[src/rtl/d_mem_arbiter.sv]
`default_nettype none
// ============================================================================
// Module   : d_mem_arbiter
// Purpose  : Two-master round-robin arbiter in front of the single-port data
//            memory d_mem, with one-cycle read return routing and a bounded
//            bus lock for read-modify-write sequences.
// Revision : 1.0 - initial release
// ============================================================================
module d_mem_arbiter #(
    parameter int ADDR_W   = 13,
    parameter int DATA_W   = 32,
    parameter int MAX_LOCK = 16
) (
    input  logic              i_clk,
    input  logic              i_rst_n,
    input  logic              i_m0_req,
    input  logic              i_m0_we,
    input  logic              i_m0_lock,
    input  logic [ADDR_W-1:0] i_m0_addr,
    input  logic [DATA_W-1:0] i_m0_wdata,
    output logic              o_m0_gnt,
    output logic              o_m0_rvalid,
    output logic [DATA_W-1:0] o_m0_rdata,
    input  logic              i_m1_req,
    input  logic              i_m1_we,
    input  logic              i_m1_lock,
    input  logic [ADDR_W-1:0] i_m1_addr,
    input  logic [DATA_W-1:0] i_m1_wdata,
    output logic              o_m1_gnt,
    output logic              o_m1_rvalid,
    output logic [DATA_W-1:0] o_m1_rdata,
    output logic              o_mem_wren,
    output logic [ADDR_W-1:0] o_mem_addr,
    output logic [DATA_W-1:0] o_mem_wdata,
    input  logic [DATA_W-1:0] i_mem_rdata,
    output logic              o_busy
);

    localparam int                CNT_W = $clog2(MAX_LOCK + 1);
    localparam logic [CNT_W-1:0]  C_MAX = CNT_W'(MAX_LOCK);
    localparam logic [CNT_W-1:0]  C_ONE = CNT_W'(1);

    typedef enum logic [1:0] {
        LK_NONE = 2'd0,
        LK_M0   = 2'd1,
        LK_M1   = 2'd2
    } lock_e;

    lock_e              lock_q, lock_d;
    logic               last_gnt_q, last_gnt_d;
    logic [CNT_W-1:0]   lock_cnt_q, lock_cnt_d;
    logic               rd_pend_q, rd_pend_d;
    logic               rd_id_q, rd_id_d;

    logic               w_gnt0, w_gnt1, w_any, w_sel, w_we, w_lock;
    logic [CNT_W-1:0]   w_cnt_inc;

    // Grant selection: lock owner only while locked, otherwise round-robin.
    // Grants are suppressed while reset is asserted so memory pins stay quiet.
    always_comb begin
        w_gnt0 = 1'b0;
        w_gnt1 = 1'b0;
        if (i_rst_n) begin
            case (lock_q)
                LK_M0:   w_gnt0 = i_m0_req;
                LK_M1:   w_gnt1 = i_m1_req;
                default: begin
                    if (i_m0_req && i_m1_req) begin
                        if (last_gnt_q) w_gnt0 = 1'b1;
                        else            w_gnt1 = 1'b1;
                    end else begin
                        w_gnt0 = i_m0_req;
                        w_gnt1 = i_m1_req;
                    end
                end
            endcase
        end
        w_any  = w_gnt0 | w_gnt1;
        w_sel  = w_gnt1;
        w_we   = w_sel ? i_m1_we   : i_m0_we;
        w_lock = w_sel ? i_m1_lock : i_m0_lock;
    end

    // Drive the memory pins from the winner; all zero when nothing is granted.
    always_comb begin
        o_mem_wren  = 1'b0;
        o_mem_addr  = '0;
        o_mem_wdata = '0;
        if (w_gnt0) begin
            o_mem_wren  = i_m0_we;
            o_mem_addr  = i_m0_addr;
            o_mem_wdata = i_m0_wdata;
        end else if (w_gnt1) begin
            o_mem_wren  = i_m1_we;
            o_mem_addr  = i_m1_addr;
            o_mem_wdata = i_m1_wdata;
        end
    end

    // Next-state: round-robin pointer, lock ownership/count and read tag.
    always_comb begin
        lock_d     = lock_q;
        lock_cnt_d = lock_cnt_q;
        last_gnt_d = last_gnt_q;
        rd_pend_d  = w_any & ~w_we;
        rd_id_d    = w_sel;
        w_cnt_inc  = lock_cnt_q + C_ONE;
        if (w_any) begin
            last_gnt_d = w_sel;
            if (!w_lock) begin
                lock_d     = LK_NONE;
                lock_cnt_d = '0;
            end else if (lock_q == LK_NONE) begin
                // Lock taken on this grant; a limit of one releases at once.
                if (C_ONE >= C_MAX) begin
                    lock_d     = LK_NONE;
                    lock_cnt_d = '0;
                end else begin
                    lock_d     = w_sel ? LK_M1 : LK_M0;
                    lock_cnt_d = C_ONE;
                end
            end else if (w_cnt_inc >= C_MAX) begin
                // Forced release; last_gnt = owner hands the next tie over.
                lock_d     = LK_NONE;
                lock_cnt_d = '0;
            end else begin
                lock_cnt_d = w_cnt_inc;
            end
        end
    end

    // State registers with asynchronous active-low clear.
    always_ff @(posedge i_clk or negedge i_rst_n) begin
        if (!i_rst_n) begin
            lock_q     <= LK_NONE;
            lock_cnt_q <= '0;
            last_gnt_q <= 1'b1;
            rd_pend_q  <= 1'b0;
            rd_id_q    <= 1'b0;
        end else begin
            lock_q     <= lock_d;
            lock_cnt_q <= lock_cnt_d;
            last_gnt_q <= last_gnt_d;
            rd_pend_q  <= rd_pend_d;
            rd_id_q    <= rd_id_d;
        end
    end

    // Response routing: read data only reaches the tagged master.
    always_comb begin
        o_m0_gnt    = w_gnt0;
        o_m1_gnt    = w_gnt1;
        o_m0_rvalid = rd_pend_q & ~rd_id_q;
        o_m1_rvalid = rd_pend_q &  rd_id_q;
        o_m0_rdata  = o_m0_rvalid ? i_mem_rdata : '0;
        o_m1_rdata  = o_m1_rvalid ? i_mem_rdata : '0;
        o_busy      = (lock_q != LK_NONE);
    end

endmodule
`default_nettype wire

[config.mk]
export PLATFORM = ihp-sg13g2
export DESIGN_NAME = d_mem_arbiter
export DESIGN_NICKNAME = d
export VERILOG_FILES = /design/src/rtl/d_mem_arbiter.sv
export SDC_FILE = /design/constraint.sdc
export NUM_CORES = 1
export LEC_CHECK = 0
export ABC_AREA = 1
export ABC_CLOCK_PERIOD_IN_PS = 2800
export BUFFER_PORTS_ARGS = -buffer_cell sg13g2_buf_2
export CAP_MARGIN = 40
export CORE_UTILIZATION = 36
export DETAILED_ROUTE_END_ITERATION = 8
export PLACE_DENSITY = 0.95
export SYNTH_ARGS = -nofsm -noshare
export SYNTH_HDL_FRONTEND = slang
export SYNTH_SLANG_ARGS = --single-unit
[constraint.sdc]
create_clock -name i_clk -period 2.8 [get_ports i_clk]
set_input_delay 0.28 -clock i_clk [delete_from_list [all_inputs] [get_ports i_clk]]
set_output_delay 0.28 -clock i_clk [all_outputs]
set_load 0.01 [all_outputs]
==> results of run 1 <==
## placed cells by master, fill, tap and decap left out, drive strengths merged
master and n:
nor2b 1, nor2 71, nand2 57, o21ai 49
a21oi 4, inv 91, xnor2 1, nand4 1
buf 270, and3 1, nand3 6, nor3 3
dfrbpq 9
## worst paths after layout
kind,from,to,slack (ps),depth (start not counted)
worst max-delay path,lock_q[0],o_mem_wdata[11],870,12
max in group asynchronous,i_rst_n,rd_pend_q,2220,2
worst max register to register,lock_q[0],lock_q[1],1570,11
worst min register to register,lock_cnt_q[3],lock_cnt_q[3],300,2
min in group i_clk,lock_cnt_q[3],lock_cnt_q[3],300,2
worst min-delay path,i_rst_n,rd_id_q,300,1
## cell families after synthesis
group,count (synthesis),synth area share
AOI/OAI and AO/OA,53,0.178
xor gates and xnor gates,1,0.00538
buffers and inverters,106,0.257
DFF,9,0.163
and+or+nand+nor,140,0.396
## state kept, by name (all words and copies together) (netlist names)
| register | count |
|---|---|
| rd_id_q | 1 |
| last_gnt_q | 1 |
| lock_cnt_q | 4 |
| lock_q | 2 |
| rd_pend_q | 1 |
## metrics by stage
stage | area (µm²) | utilization | setup slack [ps] | hold slack [ps]
finish | 4930 | 0.690 | 867 | 296
global route | 4930 | 0.690 | 707 | 293
CTS | 4930 | 0.690 | 870 | 294
detailed placement | 4880 | 0.683 | 911 | 288
global placement | 4880 | 0.683 | 1020 | 278
floorplan | 2700 | - | 1600 | 261
## layout make-up
class / count / area, µm² / area share
inverter: 90 / 494 / 0.100
multi-input combinational: 194 / 1560 / 0.317
clock buffer: 3 / 43.5 / 0.00883
sequential: 9 / 441 / 0.0894
clock inverter: 1 / 5.44 / 0.00110
timing repair buffer: 267 / 2380 / 0.483
## critical path, stage by stage, from the launching register on
cell,delay [ps]
dfrbpq_1,210
inv_2,50
nand2_2,40
nand3_1,110
nand2_2,110
inv_2,80
nor2_2,140
buf_2,160
buf_1,160
buf_1,190
nand2_1,90
o21ai_1,60
buf_2,110
## layer usage
layer,part of all wire,up-vias,GRT usage
Metal5,0.0024,-,0
Metal4,0.031,2,0.00161
Metal3,0.47,102,0.179
Metal2,0.50,1155,0.281
Metal1,-,1413,-
## power groups by stage
| stage | sequential [mW] | combinational [mW] | clock (mW) |
|---|---|---|---|
| detailed placement | 0.257 | 0.584 | 0 |
| global route | 0.256 | 0.645 | 0.0735 |
| global placement | 0.252 | 0.568 | 0 |
| CTS | 0.253 | 0.589 | 0.0690 |
| finish | 0.253 | 0.591 | 0.0681 |
| floorplan | 0.249 | 0.316 | 0 |
==> impl_metrics.tcl, run 1 <==
set metrics [dict create \
    synth_cell_types 19 \
    route.final.wire_length_um 13100 \
    post-layout-total-power_mw 0.912 \
    ys_seq_area_frac 0.163 \
    maximum_buffer_depth_of_the_clock_tree 2 \
    max_freq_ghz 0.517 \
    hpwl_um 12100 \
    die_ar_um2 14800 \
    avgSynthCellArea_um2 8.73 \
    synthesis.yosys.warnings 1 \
    gpl.final_weighted_congestion 0.620 \
    fin_crit_sh 0.691 \
    floorplan.initialDensity 0.378 \
    place.port_buffers 244 \
    layoutNonFillerInstCount 564 \
    leakage_power_nw 175 \
    vias_in_the_first_global_route 2517 \
    ys_ff_latch 9 \
    power.combinational.fraction 0.648 \
    synthesis.nets 439 \
    num-nets-final 695 \
    start_kind "register" \
    antenna_found_initial 0 \
    grt_setup_unrepaired "false" \
    ys.flop_type "dfrbpq_1" \
    dr_total_vias 2672 \
    dp.cells 560 \
    synthTopCellsByCount "88 x inv_1, 70 x nor2_1, 53 x nand2_1, 49 x o21ai_1, 10 x buf_1" \
    cts_resized 0 \
    crit_fanout 8 \
    finalHoldViolCount 0 \
    path_class "register to output pin" \
    drv_cap 0 \
    fanout_violations 0 \
    syn_inst 309 \
    yosys.cell_count.top_type "inv_1" \
    num_antenna_cells 0 \
    first_pass_grt_wire_length_um 18400 \
    required_ps 2520 \
    cts_hold_buffers 0 \
    cts-htree-levels 1 \
    numCtsBuffers 3 \
    synth_top_area_frac 0.188 \
    syn-cell-area_um2 2700 \
    fp.coreArea_um2 7150 \
    violation_count_after_the_first_detailed_route_iteration 141 \
    drt_pre_antenna_iters 4 \
    sw_frac_of_total 0.431 \
    worstPathArrival_ps 1650 \
    crit_path_end_kind "output pin" \
    dieHeight_um 122 \
    holdCritPathClass "primary input to async pin" \
    clock-sinks 9 \
    syn2layout_area_growth_pct 82.7 \
    tap_cells 0 \
    num_rows 22 \
    remaining_drc_errors 0 \
    synthTopCellsByArea "nor2_1 19%, inv_1 18%, o21ai_1 16%" \
    worst-slew-pin-transition_ps 224 \
    grt_start_max_net_pins 9 \
    cts_tree "done" \
    clk_pin_slew_worst_paths_ps 40 \
    grt_use_total 0.113 \
    report.final.slew_viol_count 0 \
    p_switching_mw 0.393 \
    gr-total-overflow 0 \
    p_seq_frac 0.278 \
    wl_on_metal2_um 6540 \
    metal4_wirelength_um 412 \
    internal_power_mw 0.519 \
    cts.repair_timing.setup_buffer_count 0 \
    antenna_left 0 \
    worstSkewPairLatency_ps 170 \
    route.detailed.vias_per_inst 4.74 \
    layout.filler_cells 389 \
    clk_skew_ps 4.67 \
    share_of_layout_cells_above_drive_strength_1 0.454 \
    slew-limit-headroom 0.911 \
    synth_top_area_cell "nor2_1" \
    average_wire_length_per_cell_after_detail_routing_um 23.3 \
    die_width_um 122 \
    route.metal3.wl_um 6160 \
    setup_tns_ps 0 \
    power.density_nw_per_um2 185 \
    finalWorstPathRequiredPeriod_ps 1930 \
    power.clock.fraction 0.075 \
    run_status "complete, no violations" \
    power.ir.vdd_worst_v 0.00246 \
    design.portCount 245 \
    ctsRootBufferMaster "buf_4" \
    total_setup_violations_reported_at_the_end_of_the_flow 0 \
]
(Power assumes the default switching activity.)
==> run 2: changes to the inputs <==
==> config.mk (replaced) <==
export PLATFORM = ihp-sg13g2
export DESIGN_NAME = d_mem_arbiter
export DESIGN_NICKNAME = d
export VERILOG_FILES = /design/src/rtl/d_mem_arbiter.sv
export SDC_FILE = /design/constraint.sdc
export NUM_CORES = 1
export LEC_CHECK = 0
export ABC_AREA = 0
export ABC_CLOCK_PERIOD_IN_PS = 1800
export BUFFER_PORTS_ARGS = -buffer_cell sg13g2_buf_2
export CAP_MARGIN = 40
export CORE_UTILIZATION = 32
export DETAILED_ROUTE_END_ITERATION = 8
export PLACE_DENSITY = 0.94
export SYNTH_ARGS = -nofsm -noshare
export SYNTH_HDL_FRONTEND = slang
export SYNTH_SLANG_ARGS = --single-unit
==> constraint.sdc (replaced) <==
create_clock -name i_clk -period 1.8 [get_ports i_clk]
set_input_delay 0.18 -clock i_clk [delete_from_list [all_inputs] [get_ports i_clk]]
set_output_delay 0.18 -clock i_clk [all_outputs]
set_load 0.01 [all_outputs]
==> impl_metrics.tcl, run 2 <==
set metrics [dict create \
    cts.repair_timing.setup_buffer_count 0 \
    synth-simple-area-share 0.338 \
    synthesis.yosys.warnings 1 \
    synth_comb_area_leader "simple AND/OR/NAND/NOR gates" \
    fanout_violations 0 \
    cts_hold_buffers 0 \
    drt_pre_antenna_iters 4 \
    synth_compound_area_frac 0.258 \
    layout.cells.most_common_list "246 x buf_2, 68 x and2_1, 52 x inv_1" \
    dieHeight_um 122 \
    fp.coreArea_um2 7190 \
    avgSynthCellArea_um2 10.4 \
    worst-slew-pin-transition_ps 315 \
    cts-htree-levels 1 \
    clk_pin_slew_worst_paths_ps 40 \
    finalHoldViolCount 0 \
    cts_tree "done" \
    required_ps 1620 \
    path_class "register to output pin" \
    layoutNonFillerInstCount 492 \
    yosys.cell_count.top_type "and2_1" \
    synth_top_area_frac 0.256 \
    largest_reg_flops 4 \
    antenna_left 0 \
    slew-limit-headroom 0.874 \
    route.detailed.vias_per_inst 4.97 \
    setup_tns_ps 0 \
    synthTopCellsByCount "68 x and2_1, 51 x inv_1, 47 x a22oi_1" \
    leakage_power_nw 193 \
    holdCritPathClass "primary input to register" \
    syn-cell-area_um2 2410 \
    synthTopCellsByArea "and2_1 26%, a22oi_1 21%, dfrbpq_1 18%" \
    vias_in_the_first_global_route 2398 \
    dp.cells 488 \
    cpMostUsedCell "buf_1" \
    drv_cap 0 \
    crit_path_cell_chain "nor2b_1 > a21o_1 > and2_1 > buf_4 > buf_1 > buf_1 > a22oi_1 > inv_1 > buf_2" \
    maximum_buffer_depth_of_the_clock_tree 2 \
    syn2layout_area_growth_pct 97.0 \
    worstPathArrival_ps 1410 \
    worstSkewPairLatency_ps 160 \
    layout.cells.most_common "buf_2" \
    grt_use_total 0.112 \
    dr_total_vias 2444 \
    route.final.wire_length_um 13100 \
    num-nets-final 623 \
    largestRegisters "lock_cnt_q (4), lock_q (2)" \
    ctsRootBufferMaster "buf_4" \
    crit_family "buffers and inverters" \
    synthesis.nets 361 \
    crit_slowest_cell "dfrbpq_1" \
    num_rows 22 \
    place.port_buffers 244 \
    remaining_drc_errors 0 \
    power.ir.vdd_worst_v 0.00291 \
    cts_resized 0 \
    average_wire_length_per_cell_after_detail_routing_um 26.6 \
    registers.top_by_ff_count "lock_cnt_q" \
    numCtsBuffers 3 \
    xor_and_xnor_area_share_after_synthesis 0.0181 \
    ys_seq_area_frac 0.183 \
    grt_setup_unrepaired "false" \
    critical_path.max_stage_delay_ps 210 \
    synth_cell_types 25 \
    antenna_found_initial 0 \
    die_width_um 122 \
    hpwl_um 12000 \
    design.portCount 245 \
    crit_path_end_kind "output pin" \
    gr-total-overflow 0 \
    clock-sinks 9 \
    ys.flop_type "dfrbpq_1" \
    crit_fanout 8 \
    floorplan.initialDensity 0.335 \
    path_buf_inv 5 \
    share_of_layout_cells_above_drive_strength_1 0.512 \
    violation_count_after_the_first_detailed_route_iteration 110 \
    gpl.final_weighted_congestion 0.676 \
    start_kind "register" \
    finalWorstPathRequiredPeriod_ps 1590 \
    run_status "complete, no violations" \
    report.final.slew_viol_count 0 \
    total_setup_violations_reported_at_the_end_of_the_flow 0 \
    num_antenna_cells 0 \
    ys_ff_latch 9 \
    first_pass_grt_wire_length_um 18000 \
    fin_crit_sh 0.883 \
    clk_skew_ps 1.55 \
    synth_mux_area_frac 0.0151 \
    grt_start_max_net_pins 9 \
    tap_cells 0 \
    synth_top_area_cell "and2_1" \
    die_ar_um2 14800 \
    max_freq_ghz 0.629 \
    power.density_nw_per_um2 277 \
    syn_inst 231 \
]
==> run 2: cell types whose count changed after synthesis, sizes merged, moves of 3 or more <==
cell   change
nor2      -68
nand2     -53
nand3      -4
a22oi     +47
buf        +4
inv       -39
and2      +68
a21o       +3
o21ai     -47
==> run 2: through the flow <==
step | instance area (µm²) | hold slack [ps] | utilization | setup WS [ps] | power [mW]
global route | 4750 | 183 | 0.661 | 47.7 | 1.40
detailed placement | 4700 | 330 | 0.654 | 392 | 1.21
CTS | 4750 | 185 | 0.661 | 209 | 1.31
floorplan | 2410 | 251 | - | 742 | 0.797
finish | 4750 | 179 | 0.661 | 210 | 1.31
global placement | 4690 | 319 | 0.653 | 493 | 1.17
==> run 2: area by class of cell <==
type                       instances  area (µm²)
clock inverter                     1        5.44
fill                             381        2440
clock buffer                       3        43.5
multi-input combinational        151        1520
sequential                         9         441
inverter                          51         278
timing repair buffer             277        2460
==> run 2: cell families after synthesis <==
kind of cell,after synthesis
simple gates,88
flops,9
xor+xnor,3
mux,2
compound gates,58
buf+inv,71
==> run 2: layer usage <==
layer,wire (µm),share of wire,track usage,up-vias
Metal4,273,0.021,0,0
Metal3,7440,0.57,0.211,78
Metal2,5390,0.41,0.236,1094
Metal1,-,-,-,1272
Metal5,0,0,0,-
==> run 2: worst paths after layout <==
kind | startpoint | endpoint | slack [ps] | cells past startpoint
min in group asynchronous | i_rst_n | lock_q[0] | 230 | 1
hold reg to reg | last_gnt_q | last_gnt_q | 340 | 2
max in group asynchronous | i_rst_n | last_gnt_q | 1320 | 2
hold / removal | i_m1_we | rd_pend_q | 180 | 2
setup reg to reg | lock_q[1] | lock_q[0] | 490 | 7
setup / recovery | lock_q[1] | o_mem_wdata[29] | 210 | 9
==> run 2: worst register-to-register path, stage by stage, from the launching register on <==
cell	delay, ps
dfrbpq_1	200
nand2b_2	130
a21o_1	140
and2_1	130
buf_1	150
nand3b_1	140
a22oi_1	130
mux2_1	180
==> run 2: power by group <==
| group | internal (mW) | switching, mW |
|---|---|---|
| clock network | 0.0626 | 0.0398 |
| registers | 0.357 | 0.0357 |
| logic | 0.396 | 0.422 |
==> run 3: changes to the inputs <==
--- a/config.mk
+++ b/config.mk
@@ -12,6 +12,7 @@
 export CORE_UTILIZATION = 32
 export DETAILED_ROUTE_END_ITERATION = 8
 export PLACE_DENSITY = 0.94
+export REMOVE_ABC_BUFFERS = 1
 export SYNTH_ARGS = -nofsm -noshare
 export SYNTH_HDL_FRONTEND = slang
 export SYNTH_SLANG_ARGS = --single-unit
==> impl_metrics.tcl, run 3 (synthesis gave the netlist of run 2 again) <==
set metrics [dict create \
    run_status "complete, no violations" \
    grt_setup_unrepaired "false" \
    setup_ws_ps 227 \
    layout.filler_cells 372 \
    path_class "register to output pin" \
    cts_resized 0 \
    numCtsBuffers 3 \
    num_rows 22 \
    setup_tns_ps 0 \
    place.port_buffers 244 \
    clk_pin_slew_worst_paths_ps 40 \
    drt_pre_antenna_iters 4 \
    fin_crit_sh 0.874 \
    fp.coreArea_um2 7190 \
    hpwl_um 12300 \
    route.final.wire_length_um 13400 \
    first_pass_grt_wire_length_um 18500 \
    die_width_um 122 \
    tap_cells 0 \
    cts_hold_buffers 0 \
    antenna_left 0 \
    remaining_drc_errors 0 \
    layout.cells.most_common "buf_2" \
    num_antenna_cells 0 \
    max_freq_ghz 0.636 \
    gpl.final_weighted_congestion 0.710 \
    share_of_layout_cells_above_drive_strength_1 0.511 \
    critPathLaunch "lock_q[1]" \
    finalHoldViolCount 0 \
    route.detailed.vias_per_inst 4.94 \
    worstSkewPairLatency_ps 170 \
    drv_cap 0 \
    registers.top_by_ff_count "lock_cnt_q" \
    design.portCount 245 \
    average_wire_length_per_cell_after_detail_routing_um 27.6 \
    leakage_power_nw 197 \
    cts_tree "done" \
    worstPathArrival_ps 1390 \
    floorplan.initialDensity 0.335 \
    crit_path_end_kind "output pin" \
    layout.cells.most_common_list "244 x buf_2, 68 x and2_1, 52 x inv_1" \
    cts-htree-levels 1 \
    total_setup_violations_reported_at_the_end_of_the_flow 0 \
    largest_reg_flops 4 \
    maximum_buffer_depth_of_the_clock_tree 2 \
    clock-sinks 9 \
    num-nets-final 618 \
    ctsRootBufferMaster "buf_4" \
    vias_in_the_first_global_route 2393 \
    fanout_violations 0 \
    worst_r2r_startpoint "lock_q[1]" \
    gr-total-overflow 0 \
    worst-slew-pin-transition_ps 253 \
    dieHeight_um 122 \
    crit_fanout 8 \
    grt_start_max_net_pins 9 \
    clk_skew_ps 3.52 \
    grt_use_total 0.116 \
    power.ir.vdd_worst_v 0.00565 \
    violation_count_after_the_first_detailed_route_iteration 156 \
    cts.repair_timing.setup_buffer_count 0 \
    slew-limit-headroom 0.899 \
    power.density_nw_per_um2 279 \
    antenna_found_initial 0 \
    die_ar_um2 14800 \
    required_ps 1620 \
    finalWorstPathRequiredPeriod_ps 1570 \
    report.final.slew_viol_count 0 \
    holdCritPathClass "primary input to register" \
    start_kind "register" \
    largestRegisters "lock_cnt_q (4), lock_q (2)" \
    syn2layout_area_growth_pct 95.0 \
    post-place-ws_ps 458 \
    dr_total_vias 2408 \
    min_from "i_m1_we" \
]
-- run 3: layout make-up --
class	instances	area, µm²	area share
multi-input cells	151	1520	0.322
flip-flops and latches	9	441	0.0938
clock buffers	3	43.5	0.00927
clock inverters	1	5.44	0.00116
inverters	51	278	0.0591
repair buffers	272	2420	0.514
-- run 3: per-stage QoR --
| step | total power [mW] | util | cell area, µm² | hold WS [ps] | std cells |
|---|---|---|---|---|---|
| detailed placement | 1.20 | 0.647 | 4650 | 323 | 483 |
| CTS | 1.31 | 0.654 | 4700 | 169 | 487 |
| finish | 1.31 | 0.654 | 4700 | 174 | 487 |
| global route | 1.40 | 0.654 | 4700 | 172 | 487 |
| global placement | 1.16 | 0.647 | 4650 | 306 | 483 |
| floorplan | 0.771 | - | 2230 | 252 | 211 |
-- run 3: power breakdown --
group / switching (mW) / internal, mW / total [mW]
registers: 0.0341 / 0.356 / 0.391
clock network: 0.0461 / 0.0627 / 0.109
logic: 0.427 / 0.386 / 0.814
-- run 3: worst paths after layout --
path,to,cells after the start,slack (ps)
max in group asynchronous,rd_pend_q,2,1340
min in group asynchronous,lock_q[1],1,230
max,o_mem_wdata[29],8,230
min reg2reg,last_gnt_q,2,330
max reg2reg,lock_q[0],7,570
min,rd_pend_q,2,170
-- run 3: metal layers --
layer,wire length [µm],part of all wire,up-vias,track usage
Metal5,0,0,-,0
Metal4,525,0.039,0,0.00675
Metal3,7390,0.55,116,0.214
Metal2,5510,0.41,1026,0.246
Metal1,-,-,1266,-
-- run 3: worst max-delay path: stages, from the launching register on --
cell and delay (ps):
dfrbpq_1 200, nor2b_1 150, a21o_1 110, and2_1 120
buf_1 160, buf_1 190, a22oi_1 120, inv_1 60
buf_2 90
